--- config.mk ---
export PLATFORM = asap7
export DESIGN_NAME = uart_board_glue
export DESIGN_NICKNAME = d
export VERILOG_FILES = /design/src/rtl/uart_glue_pkg.sv /design/src/rtl/uart_rx_conditioner.sv /design/src/rtl/uart_board_glue.sv
export SDC_FILE = /design/constraint.sdc
export NUM_CORES = 1
export LEC_CHECK = 0
export ABC_AREA = 1
export BUFFER_PORTS_ARGS = -buffer_cell BUFx2_ASAP7_75t_R
export CAP_MARGIN = 10
export CORE_ASPECT_RATIO = 0.6
export CORE_UTILIZATION = 61
export CORNER = BC
export CTS_CLUSTER_SIZE = 10
export DETAILED_ROUTE_END_ITERATION = 12
export PLACE_DENSITY = 0.92
export SETUP_SLACK_MARGIN = 5.0
export SLEW_MARGIN = 5
export SYNTH_ARGS = -nofsm -noshare
export SYNTH_HDL_FRONTEND = slang
export SYNTH_SLANG_ARGS = --single-unit
--- constraint.sdc ---
# times in ps, capacitances in fF
create_clock -name clk -period 265 [get_ports clk]
set_input_delay 13.25 -clock clk [delete_from_list [all_inputs] [get_ports clk]]
set_output_delay 13.25 -clock clk [all_outputs]
set_load 1 [all_outputs]
--- src/rtl/uart_glue_pkg.sv ---
// Shared types and helpers for the board-side UART/reset glue.
package uart_glue_pkg;

  // SoC reset sequencing: HOLD keeps the SoC in reset, RUN releases it.
  typedef enum logic {
    HOLD = 1'b0,
    RUN  = 1'b1
  } glue_state_e;

  // reset_cause encodings reported to the SoC.
  localparam logic [1:0] CAUSE_EXT   = 2'b01;
  localparam logic [1:0] CAUSE_BREAK = 2'b10;

  // Bits needed for a counter that must hold values 0..max_val.
  function automatic int cnt_width(input int max_val);
    return (max_val < 1) ? 1 : $clog2(max_val + 1);
  endfunction

endpackage

--- src/rtl/uart_rx_conditioner.sv ---
// One RX channel: metastability synchroniser followed by a persistence filter
// that only follows a new level once it has been stable for FILT_CYCLES.
module uart_rx_conditioner #(
  parameter int SYNC_STAGES = 2,
  parameter int FILT_CYCLES = 4
) (
  input  logic clk,
  input  logic reset,
  input  logic rx_async_i,
  output logic rx_filt_o
);
  import uart_glue_pkg::*;

  localparam int CntW = cnt_width(FILT_CYCLES);

  logic [SYNC_STAGES-1:0] sync_q;
  logic                   synced;
  logic                   filt_q, filt_d;
  logic [CntW-1:0]        cnt_q, cnt_d;

  assign synced    = sync_q[SYNC_STAGES-1];
  assign rx_filt_o = filt_q;

  // Shift the raw pin through the synchroniser chain; idle-high after reset.
  always_ff @(posedge clk) begin
    if (reset) begin
      sync_q <= '1;
    end else begin
      sync_q <= {sync_q[SYNC_STAGES-2:0], rx_async_i};
    end
  end

  // Count consecutive disagreeing samples; flip the output on the last one.
  always_comb begin
    filt_d = filt_q;
    cnt_d  = '0;
    if (synced != filt_q) begin
      if (cnt_q == CntW'(FILT_CYCLES - 1)) begin
        filt_d = ~filt_q;
      end else begin
        cnt_d = cnt_q + 1'b1;
      end
    end
  end

  // Filter state register.
  always_ff @(posedge clk) begin
    if (reset) begin
      filt_q <= 1'b1;
      cnt_q  <= '0;
    end else begin
      filt_q <= filt_d;
      cnt_q  <= cnt_d;
    end
  end

endmodule

--- src/rtl/uart_board_glue.sv ---
// FPGA-top glue between board pins and the SoC: conditioned RX, registered TX,
// power-on reset stretching and a UART-break-triggered SoC reset on channel 0.
module uart_board_glue #(
  parameter int NUM_UART        = 1,
  parameter int SYNC_STAGES     = 2,
  parameter int FILT_CYCLES     = 4,
  parameter int BREAK_CYCLES    = 2083,
  parameter int POR_CYCLES      = 1024,
  parameter int RST_HOLD_CYCLES = 64
) (
  input  logic                clk,
  input  logic                reset,
  input  logic [NUM_UART-1:0] uart_rx_pin,
  output logic [NUM_UART-1:0] uart_tx_pin,
  input  logic [NUM_UART-1:0] soc_uart_tx,
  output logic [NUM_UART-1:0] soc_uart_rx,
  input  logic                break_reset_en,
  output logic                soc_reset,
  output logic [1:0]          reset_cause
);
  import uart_glue_pkg::*;

  localparam int BrkW    = cnt_width(BREAK_CYCLES);
  localparam int HoldMax = (POR_CYCLES > RST_HOLD_CYCLES) ? POR_CYCLES : RST_HOLD_CYCLES;
  localparam int HoldW   = cnt_width(HoldMax);

  for (genvar ch = 0; ch < NUM_UART; ch++) begin : g_rx
    uart_rx_conditioner #(
      .SYNC_STAGES(SYNC_STAGES),
      .FILT_CYCLES(FILT_CYCLES)
    ) u_cond (
      .clk       (clk),
      .reset     (reset),
      .rx_async_i(uart_rx_pin[ch]),
      .rx_filt_o (soc_uart_rx[ch])
    );
  end

  logic [BrkW-1:0]     brkCnt_q, brkCnt_d;
  logic                armed_q, armed_d;
  logic                breakTrig;
  glue_state_e         state_q, state_d;
  logic [HoldW-1:0]    holdCnt_q, holdCnt_d;
  logic [1:0]          cause_q, cause_d;
  logic                socReset_q, socReset_d;
  logic [NUM_UART-1:0] tx_q, tx_d;

  assign soc_reset   = socReset_q;
  assign reset_cause = cause_q;
  assign uart_tx_pin = tx_q;

  // Break detector: measure the filtered-low run on channel 0, fire once per break.
  always_comb begin
    brkCnt_d  = brkCnt_q;
    armed_d   = armed_q;
    breakTrig = 1'b0;
    if (soc_uart_rx[0]) begin
      brkCnt_d = '0;
      armed_d  = 1'b1;
    end else if (brkCnt_q != BrkW'(BREAK_CYCLES)) begin
      brkCnt_d = brkCnt_q + 1'b1;
      if ((brkCnt_d == BrkW'(BREAK_CYCLES)) && armed_q && break_reset_en) begin
        breakTrig = 1'b1;
        armed_d   = 1'b0;
      end
    end
  end

  // Reset sequencer: count down in HOLD, re-enter HOLD on a break from RUN.
  always_comb begin
    state_d   = state_q;
    holdCnt_d = holdCnt_q;
    cause_d   = cause_q;
    case (state_q)
      HOLD: begin
        holdCnt_d = holdCnt_q - 1'b1;
        if (holdCnt_q == HoldW'(1)) begin
          state_d = RUN;
        end
      end
      RUN: begin
        if (breakTrig) begin
          state_d   = HOLD;
          holdCnt_d = HoldW'(RST_HOLD_CYCLES);
          cause_d   = CAUSE_BREAK;
        end
      end
      default: state_d = HOLD;
    endcase
    socReset_d = (state_d == HOLD);
    tx_d       = socReset_d ? {NUM_UART{1'b1}} : soc_uart_tx;
  end

  // Registers for the break detector, reset sequencer and TX pins.
  always_ff @(posedge clk) begin
    if (reset) begin
      brkCnt_q   <= '0;
      armed_q    <= 1'b1;
      state_q    <= HOLD;
      holdCnt_q  <= HoldW'(POR_CYCLES);
      cause_q    <= CAUSE_EXT;
      socReset_q <= 1'b1;
      tx_q       <= '1;
    end else begin
      brkCnt_q   <= brkCnt_d;
      armed_q    <= armed_d;
      state_q    <= state_d;
      holdCnt_q  <= holdCnt_d;
      cause_q    <= cause_d;
      socReset_q <= socReset_d;
      tx_q       <= tx_d;
    end
  end

endmodule

==> Word-level counts from Yosys, hierarchy flattened <==
Cells that the tools add are included.
{ "word_totals": {"out_inout_bits": 5, "memories": 0, "in_bits": 5, "romBits": 0, "elab_cells": 39, "latchBits": 0, "ff_bits": 35, "ramBits": 0} }
{ "op_classes": {"order_cmp": 0, "mul": 0, "n_mux": 8, "n_bitwise": 4, "eq_ne": 6, "add_sub_neg": 3, "shifts": 0, "reduce_logical": 8, "div_mod_pow": 0} }
{ "op_table": {"columns": ["op", "n"], "rows": [
  ["$pmux W11 S2", 1],
  ["$add A12 B1 Y12 const B", 1],
  ["$eq A12 B12 Y1 const B", 1],
  ["$ne A12 B12 Y1 const B", 1],
  ["$eq A11 B1 Y1 const B", 1],
  ["$mux W11", 1],
  ["$sub A11 B1 Y11 const B", 1],
  ["$reduce_and A2 Y1", 3],
  ["$mux W1", 5],
  ["$not A1 Y1", 4],
  ["$reduce_or A2 Y1", 2],
  ["$add A3 B1 Y3 const B", 1],
  ["$eq A3 B2 Y1 const B", 1],
  ["$reduce_or A3 Y1", 1],
  ["$logic_and A1 B1 Y1", 2],
  ["$ne A2 B2 Y1 const B", 1],
  ["$pmux W1 S2", 1],
  ["$ne A1 B1 Y1", 1]
]} }

==> Logic depth before layout (Yosys ltp) <==
Gate-level depths: netlist (run 1).
{ "logic_depth": {"word_depth": 11, "mapped_depth": 13, "mapped_depth_nobuf": 12} }

==> Hierarchy <==
A second synthesis (run 1) with hierarchy kept.
{ "unflattened": {"cells_unflattened": 218, "hier_area_um2": 28.548} }
{ "modules_own_cells": {"columns": ["module", "cells_per_inst", "seq_area_each_um2", "area_each_um2", "n_inst"], "rows": [
  ["uart_board_glue", 195, 8.456, 24.844, 1],
  ["uart_rx_conditioner", 23, 1.750, 3.703, 1]
]} }

==> Least setup slack after synthesis (run 1) <==
Ideal clock, no wire load.
{ "synth_timing": {"path_type": "reg2reg", "start": "reg brkCnt_q[4]", "end": "reg socReset_q (netlist: soc_reset)", "setup_slack_ps": 27.6, "path_stages_with_launch": 13, "setup_time_ps": 15.1, "t_arrival_ps": 222.3, "synth_period_minus_slack_ps": 237.4, "cell_sequence": "DFFHQNx1 NOR2x2 NAND2x1 INVx1 NAND2x1 OAI21x1 NAND2x2 NAND2x1 NOR2x1 NAND3x1 OAI21x1 NOR2x2 INVx4"} }
{ "synth_via": {"elab_chain_cells": 10, "elab_cells_between_ends": 11, "cone_classes": "add/sub: 1; eq/ne: 2; mux: 5; bitwise: 1; reduce/logical: 2"} }
{ "synth_lines": {"columns": ["item", "line", "rtl"], "rows": [
  ["start, declared", "uart_board_glue.sv:39", "logic [BrkW-1:0] brkCnt_q, brkCnt_d;"],
  ["start signal, assigned", "uart_board_glue.sv:105", "brkCnt_q <= brkCnt_d;"],
  ["$add A12 B1 Y12", "uart_board_glue.sv:61", "brkCnt_d = brkCnt_q + 1'b1;"],
  ["$eq A12 B12 Y1", "uart_board_glue.sv:62", "if ((brkCnt_d == BrkW'(BREAK_CYCLES)) && armed_q && break_reset_en) begin"],
  ["$logic_and A1 B1 Y1 (2 in series)", "uart_board_glue.sv:62", null],
  ["$mux W1", "uart_board_glue.sv:62", null],
  ["$mux W1 *", "uart_board_glue.sv:60", "end else if (brkCnt_q != BrkW'(BREAK_CYCLES)) begin"],
  ["$mux W1 *", "uart_board_glue.sv:57", "if (soc_uart_rx[0]) begin"],
  ["$mux W1 *", "uart_board_glue.sv:82", "if (breakTrig) begin"],
  ["$pmux W1 S2 *", "uart_board_glue.sv:74", "case (state_q)"],
  ["$not A1 Y1 (no line) *", null, null],
  ["end signal, assigned", "uart_board_glue.sv:110", "socReset_q <= socReset_d;"],
  ["end, declared", "uart_board_glue.sv:45", "logic socReset_q, socReset_d;"]
]} }
Every way passes the cells marked *; elsewhere a longest branch is shown, timed or not.
A chain may end at the register's enable or synchronous reset.

==> Worst setup path after layout (run 1) <==
{ "layout_timing": {"start": "reg brkCnt_q[3]", "end": "reg holdCnt_q[6]"} }
{ "layout_via": {"elab_chain_cells": 8, "elab_cells_between_ends": 9, "cone_classes": "add/sub: 1; eq/ne: 3; mux: 3; reduce/logical: 2"} }
{ "layout_lines": {"columns": ["item", "line", "rtl"], "rows": [
  ["$add A12 B1 Y12", "uart_board_glue.sv:61", null],
  ["$eq A12 B12 Y1", "uart_board_glue.sv:62", null],
  ["$logic_and A1 B1 Y1 (2 in series)", "uart_board_glue.sv:62", null],
  ["$mux W1", "uart_board_glue.sv:62", null],
  ["$mux W1 *", "uart_board_glue.sv:60", null],
  ["$mux W1 *", "uart_board_glue.sv:57", null],
  ["$ne A2 B2 Y1 (no line) *", null, null],
  ["end signal, assigned", "uart_board_glue.sv:100", "holdCnt_q <= HoldW'(POR_CYCLES);"],
  ["end signal, assigned", "uart_board_glue.sv:108", "holdCnt_q <= holdCnt_d;"],
  ["end, declared", "uart_board_glue.sv:43", "logic [HoldW-1:0] holdCnt_q, holdCnt_d;"]
]} }
Marks and branches as above.

==> impl_metrics.tcl, run 1 <==
set metrics [dict create \
    status "finished, final reports clean" \
    reg2reg_to "holdCnt_q[6]$_SDFFE_PP0P_" \
    grt_max_degree 12 \
    synthFlopType "DFFHQNx1" \
    fin_tns_setup_ps 0 \
    fin_skew_ps 3.763 \
    via_per_inst 6.114 \
    synth_top_cell_area_share_pct 35.12 \
    cts_tree "done" \
    wl_per_cell_um 1.497 \
    dr_wl_m4_um 51 \
    cts_buffers 5 \
    dr.first_iter.drc_count 32 \
    netSwitchingFraction_pct 30.32 \
    multi_input_area_um2 16.42 \
    clk_latency_ps 39 \
    clock_sinks 35 \
    slowest_delay_ps 60 \
    finalCriticalPeriod_ps 247.7 \
    cts.reportedPaths.clkPinSlew_ps 27 \
    p_int_uw 427.9 \
    async_flop_share_pct 0 \
    crit_family "simple AND/OR/NAND/NOR gates" \
    clock.fmax_mhz 4037 \
    synthMostInstantiatedCell "INVx1" \
    synthTopCellsByCount "INVx1 (42), DFFHQNx1 (35), NAND2x1 (31)" \
    period_share_pct 93.47 \
    drv_slew 0 \
    final_util_pct 71.31 \
    final_net_count 264 \
    wl_m3_um 172 \
    grt_usage_pct 7.600 \
    power_leakage_nw 20.02 \
    wirelength_um 446 \
    yosysWarnings 1 \
    num-fill-cells 230 \
    clock_path_buffers 2 \
    min_path_cells 3 \
    ys_types 26 \
    synthesis.area_um2 29.06 \
    num_vias 1822 \
    ir_drop_mv 8.302 \
    cts_resized 0 \
    max-slew-margin-rel_pct 78.18 \
    p_sw_uw 186.2 \
    cts_htree_levels 2 \
    die-height_um 7.346 \
    path_class "flip-flop to flip-flop" \
    ios 10 \
    hpwl_um 359.6 \
    avgSynthCellArea_um2 0.1237 \
    drt-m2-wl_um 218 \
    rows 19 \
    yosys.area.top_type "DFFHQNx1" \
    worst_ep_required_time_ps 294 \
    start_util_pct 63.96 \
    maxCapViolCount 0 \
    worstPathCellList "NOR2x2 -> NAND3x1 -> NOR2x1 -> INVx1 -> NAND2x1 -> NAND3x1 -> NOR2x1 -> AOI21x1 -> NAND2x1 -> AOI21x1" \
    grt_pass1_vias 1654 \
    power_density_mw_per_mm2 18960 \
    drc 0 \
    cts-root-buf "BUFx2" \
    synthTopCellsByArea "DFFHQNx1 (35%), NAND2x1 (9.3%), NOR2x1 (9.0%)" \
    p_clk_share_pct 27.0 \
    chipWidth_um 10.91 \
    grt_pass1_wl_um 753 \
    min-delay-start "reset" \
    n_antenna_cell 0 \
    antenna_left 0 \
    slowest_stage "DFFHQNx1" \
    dieArea_um2 80.14 \
    r2r_cells 10 \
    rsz0062_at_grt "false" \
    rr_startpoint "brkCnt_q[3]$_SDFFE_PP0P_" \
    pwr-share-seq_pct 42.9 \
    worstSetupEndpointType "flip-flop" \
    core_area_um2 45.43 \
    synth_nets 240 \
    gp_congestion 0.5838 \
    hold_end "holdCnt_q[2]$_SDFFE_PP0P_" \
    worst_pin_slew_ps 69.83 \
    hp-class "input pin to flip-flop" \
    layout-drive-gt1-share_pct 24.62 \
    crit_fanout 6 \
    yosysSeqAreaShare_pct 35.12 \
    grt_overflow 0 \
    drt_pass1_iterations 3 \
    ys_ff_latch 35 \
    finalSetupViolCount 0 \
    final_hold_viol_count 0 \
    startpoint_type "flip-flop" \
    combPwrFrac_pct 30.1 \
    area.sequential_um2 10.21 \
    worstPathArrival_ps 276 \
    crit_buf_inv 1 \
    areaGrowthSynthToFinish_pct 11.49 \
    netlist_instances 235 \
    r2r_slack_ps 17 \
    port_buffers 9 \
]
-- tightest hold or removal path, stage by stage --
cell	delay [ps]
BUFx2	10
BUFx2	21
AOI21x1	8
-- cells by family after synthesis --
logic type / count (synthesis) / synth area share (%)
flip-flops: 35 / 35.12
XOR/XNOR: 11 / 6.121
buffers and inverters: 48 / 8.379
AND/OR/NAND/NOR: 105 / 36.43
AO/OA/AOI/OAI: 36 / 13.95
-- metal layers --
layer  global-route usage [%]  share of wire (%)  up-vias
M3                      12.26                 39      100
M1                          -                  -      778
M4                      3.365                 11        8
M5                      1.645                1.1        0
M2                      19.77                 49      936
M7                          0                  0        -
M6                          0                  0        0
-- cells in the final DEF, fill, tap and decap left out, types with 6 or more instances in the layout --
master / synthesis / layout
BUFx3: 0 / 7
NAND3x1: 6 / 6
NOR2x1: 30 / 30
NOR2x2: 6 / 6
DFFHQNx1: 35 / 35
INVx1: 42 / 42
AND2x2: 8 / 8
BUFx2: 3 / 20
NAND2x1: 31 / 31
OAI21x1: 16 / 16
XOR2x2: 7 / 7
AOI21x1: 13 / 13
-- final cells by class --
class,count,area share [%]
clock buffer,8,3.195
inverter,43,5.941
multi-input combinational,152,50.68
sequential,35,31.50
tap,38,3.420
timing repair buffer,22,5.266
-- sequential cells by signal, indices dropped and copies added, names as in the netlist --
register,cells
armed_q,1
brkCnt_q,12
g_rx.u_cond.cnt_q,3
g_rx.u_cond.rx_filt_o,1
g_rx.u_cond.sync_q,2
holdCnt_q,11
reset_cause,2
soc_reset,1
state_q,1
uart_tx_pin,1
-- worst max path at each step --
| stage | startpoint | endpoint | slack, ps | depth (start not counted) |
|---|---|---|---|---|
| after floorplan | brkCnt_q[4]$_SDFFE_PP0P_ | soc_reset$_SDFF_PP1_ | 28 | 12 |
| after global placement | brkCnt_q[1]$_SDFFE_PP0P_ | holdCnt_q[0]$_SDFFE_PP0P_ | 21 | 11 |
| after detailed placement | brkCnt_q[1]$_SDFFE_PP0P_ | holdCnt_q[0]$_SDFFE_PP0P_ | 19 | 11 |
| after CTS | brkCnt_q[3]$_SDFFE_PP0P_ | holdCnt_q[8]$_SDFFE_PP0P_ | 18 | 10 |
| after global routing | brkCnt_q[2]$_SDFFE_PP0P_ | holdCnt_q[5]$_SDFFE_PP0P_ | 10 | 11 |
| final | brkCnt_q[3]$_SDFFE_PP0P_ | holdCnt_q[6]$_SDFFE_PP0P_ | 17 | 10 |
-- power by group through the flow --
stage | clock network [mW] | registers [mW] | logic, mW
after floorplan | 0 | 0.268 | 0.170
after global placement | 0 | 0.271 | 0.181
after detailed placement | 0 | 0.271 | 0.183
after CTS | 0.166 | 0.263 | 0.186
after global routing | 0.171 | 0.265 | 0.193
final | 0.166 | 0.264 | 0.185
-- per-stage QoR --
step | hold slack (ps) | std cells | power (mW) | instance area (um2) | worst slack (ps)
final | 0.8249 | 298 | 0.6142 | 32.40 | 17.31
after global routing | 0.6734 | 298 | 0.6291 | 32.40 | 10.24
after CTS | 0.03969 | 298 | 0.6145 | 32.40 | 18.38
after detailed placement | 29.36 | 284 | 0.4537 | 30.92 | 19.43
after global placement | 28.92 | 284 | 0.4521 | 30.92 | 20.94
after floorplan | 15.93 | 235 | 0.4380 | 29.06 | 27.62
-- repair_timing --
item / CTS / global route
setup endpoints to repair: 0 / 0
hold buffers: 6 / 0
setup buffers: 0 / 0
endpoints found under the hold margin: 7 / 0
Note: power is estimated with default switching activity, not from simulation.
==> run 2, diff against run 1 <==
--- a/config.mk
+++ b/config.mk
@@ -9,11 +9,11 @@
 export BUFFER_PORTS_ARGS = -buffer_cell BUFx2_ASAP7_75t_R
 export CAP_MARGIN = 10
 export CORE_ASPECT_RATIO = 0.6
-export CORE_UTILIZATION = 61
+export CORE_UTILIZATION = 65
 export CORNER = BC
 export CTS_CLUSTER_SIZE = 10
 export DETAILED_ROUTE_END_ITERATION = 12
-export PLACE_DENSITY = 0.92
+export PLACE_DENSITY = 0.95
 export SETUP_SLACK_MARGIN = 5.0
 export SLEW_MARGIN = 5
 export SYNTH_ARGS = -nofsm -noshare
==> constraint.sdc (replaced) <==
# times in ps, capacitances in fF
create_clock -name clk -period 309 [get_ports clk]
set_input_delay 15.45 -clock clk [delete_from_list [all_inputs] [get_ports clk]]
set_output_delay 15.45 -clock clk [all_outputs]
set_load 1 [all_outputs]
==> run 2 against run 1 <==
  * Register-to-register slack improved by 36 ps
  * Sequential power fell by 14%
  * Clock-buffer cell count fell by 1
  * Combinational power fell by 14%
  * Sequential share of layout area rose by 0.99 points
  * Setup slack improved by 36 ps
  * Critical endpoint is now soc_reset$_SDFF_PP1_
  * Highest routed layer unchanged
==> impl_metrics.tcl, run 2 (synthesis gave the netlist of run 1 again) <==
set metrics [dict create \
    cts_buffers 5 \
    period_share_pct 82.89 \
    final_area_um2 31.41 \
    fin_tns_setup_ps 0 \
    cts_setup_buffers 0 \
    start_util_pct 69.64 \
    clock_path_buffers 2 \
    area.sequential_um2 10.21 \
    placed_cell_area_um2 30.25 \
    final_net_count 256 \
    clk_latency_ps 39 \
    cts-root-buf "BUFx2" \
    port_buffers 9 \
    power_leakage_nw 18.68 \
    finalSetupViolCount 0 \
    worstPathCellList "NOR2x2 -> NAND2x1 -> INVx1 -> NAND2x1 -> OAI21x1 -> NAND2x2 -> NAND2x1 -> NOR2x1 -> NAND3x1 -> OAI21x1 -> NOR2x2 -> INVx4" \
    num_vias 1872 \
    hpwl_um 374.6 \
    num-fill-cells 204 \
    n_antenna_cell 0 \
    cts.reportedPaths.clkPinSlew_ps 26 \
    ios 10 \
    pwr-share-seq_pct 45.4 \
    netSwitchingFraction_pct 32.00 \
    power_density_mw_per_mm2 15890 \
    final_cell_mix "INVx1 (42), DFFHQNx1 (35), NAND2x1 (31)" \
    top_register "brkCnt_q" \
    grt_usage_pct 8.417 \
    fin_skew_ps 3.565 \
    wirelength_um 470 \
    p_clk_share_pct 22.7 \
    crit_top_cell "NAND2x1" \
    grt_overflow 0 \
    worstPathArrival_ps 288 \
    clock.fmax_mhz 3904 \
    dr.first_iter.drc_count 30 \
    via_per_inst 6.500 \
    top_regs "brkCnt_q x12, holdCnt_q x11, g_rx.u_cond.cnt_q x3" \
    p_sw_uw 159.7 \
    startpoint_type "flip-flop" \
    hp-class "input pin to flip-flop" \
    dieArea_um2 76.32 \
    drt_pass1_iterations 3 \
    drv_slew 0 \
    areaGrowthSynthToFinish_pct 8.078 \
    grt_pass1_wl_um 787 \
    maxCapViolCount 0 \
    multi_input_area_um2 16.42 \
    crit_family "simple AND/OR/NAND/NOR gates" \
    grt_max_degree 13 \
    rsz0062_at_grt "false" \
    die-height_um 7.179 \
    slowest_stage "DFFHQNx1" \
    layout-drive-gt1-share_pct 22.22 \
    combPwrFrac_pct 31.8 \
    ir_drop_mv 6.176 \
    p_int_uw 339.2 \
    final_util_pct 75.26 \
    core_area_um2 41.73 \
    chipWidth_um 10.63 \
    grt_pass1_vias 1713 \
    power_uw 498.9 \
    final_hold_viol_count 0 \
    path_class "flip-flop to flip-flop" \
    cts_resized 0 \
    crit_fanout 7 \
    finalCriticalPeriod_ps 256.1 \
    max-slew-margin-rel_pct 68.10 \
    rows 18 \
    crit_buf_inv 2 \
    mostFrequentLayoutCell "INVx1" \
    cts_htree_levels 2 \
    gp_congestion 0.5813 \
    wl_per_cell_um 1.632 \
    antenna_left 0 \
    worstSetupEndpointType "flip-flop" \
    largest_reg_flops 12 \
    cts_tree "done" \
    worst_pin_slew_ps 102.1 \
    worst_ep_required_time_ps 341 \
    status "finished, final reports clean" \
    clock_sinks 35 \
    slowest_delay_ps 61 \
    drc 0 \
]
==> run 2: metrics by stage <==
stage / instances / hold WS (ps) / worst slack (ps)
floorplan: 235 / 18.13 / 71.62
global placement: 275 / 30.93 / 56.78
detailed placement: 275 / 31.57 / 53.67
CTS: 288 / 1.982 / 55.63
global route: 288 / 1.926 / 45.07
finish: 288 / 2.792 / 52.88
==> run 2: routing by layer <==
| metal | global-route usage (%) | wire [um] | vias to the layer above |
|---|---|---|---|
| M7 | 0 | 0 | - |
| M6 | 0 | 0 | 0 |
| M5 | 1.915 | 5 | 0 |
| M4 | 3.575 | 54 | 9 |
| M3 | 14.48 | 200 | 112 |
| M2 | 21.35 | 209 | 987 |
| M1 | - | - | 764 |
==> run 2: area by class of cell <==
cell class	count	share of cell area (%)
clock buffers	7	2.275
clock inverters	1	0.2321
inverters	43	6.128
multi-input cells	152	52.27
flip-flops and latches	35	32.50
well taps	36	3.343
repair buffers	14	3.250
==> run 2: power by group through the flow <==
stage / combinational (mW) / clock (mW) / sequential (mW)
3_3_place_gp: 0.154 / 0 / 0.233
2_1_floorplan: 0.146 / 0 / 0.229
3_5_place_dp: 0.157 / 0 / 0.233
4_1_cts: 0.159 / 0.114 / 0.226
6_report: 0.159 / 0.113 / 0.227
5_1_grt: 0.165 / 0.120 / 0.228
==> run 2: tightest hold or removal path: cells and delay by family <==
kind,cells,cell delay [ps]
buffers and inverters,2,31
AO/OA/AOI/OAI,1,8
==> run 2: path summary, 6_finish.rpt <==
path                                             from                                  end  slack, ps  depth (start not counted)
setup / recovery             brkCnt_q[4]$_SDFFE_PP0P_                 soc_reset$_SDFF_PP1_         53                         12
hold / removal                                  reset            holdCnt_q[2]$_SDFFE_PP0P_          3                          3
setup reg to reg             brkCnt_q[4]$_SDFFE_PP0P_                 soc_reset$_SDFF_PP1_         53                         12
hold reg to reg   g_rx[0].u_cond.sync_q[0]$_SDFF_PP1_  g_rx[0].u_cond.sync_q[1]$_SDFF_PP1_         32                          1
==> run 2: repair_timing <==
item                                   CTS  global route
endpoints found under the hold margin    7             0
hold buffers                             5             0
setup endpoints to repair                0             0
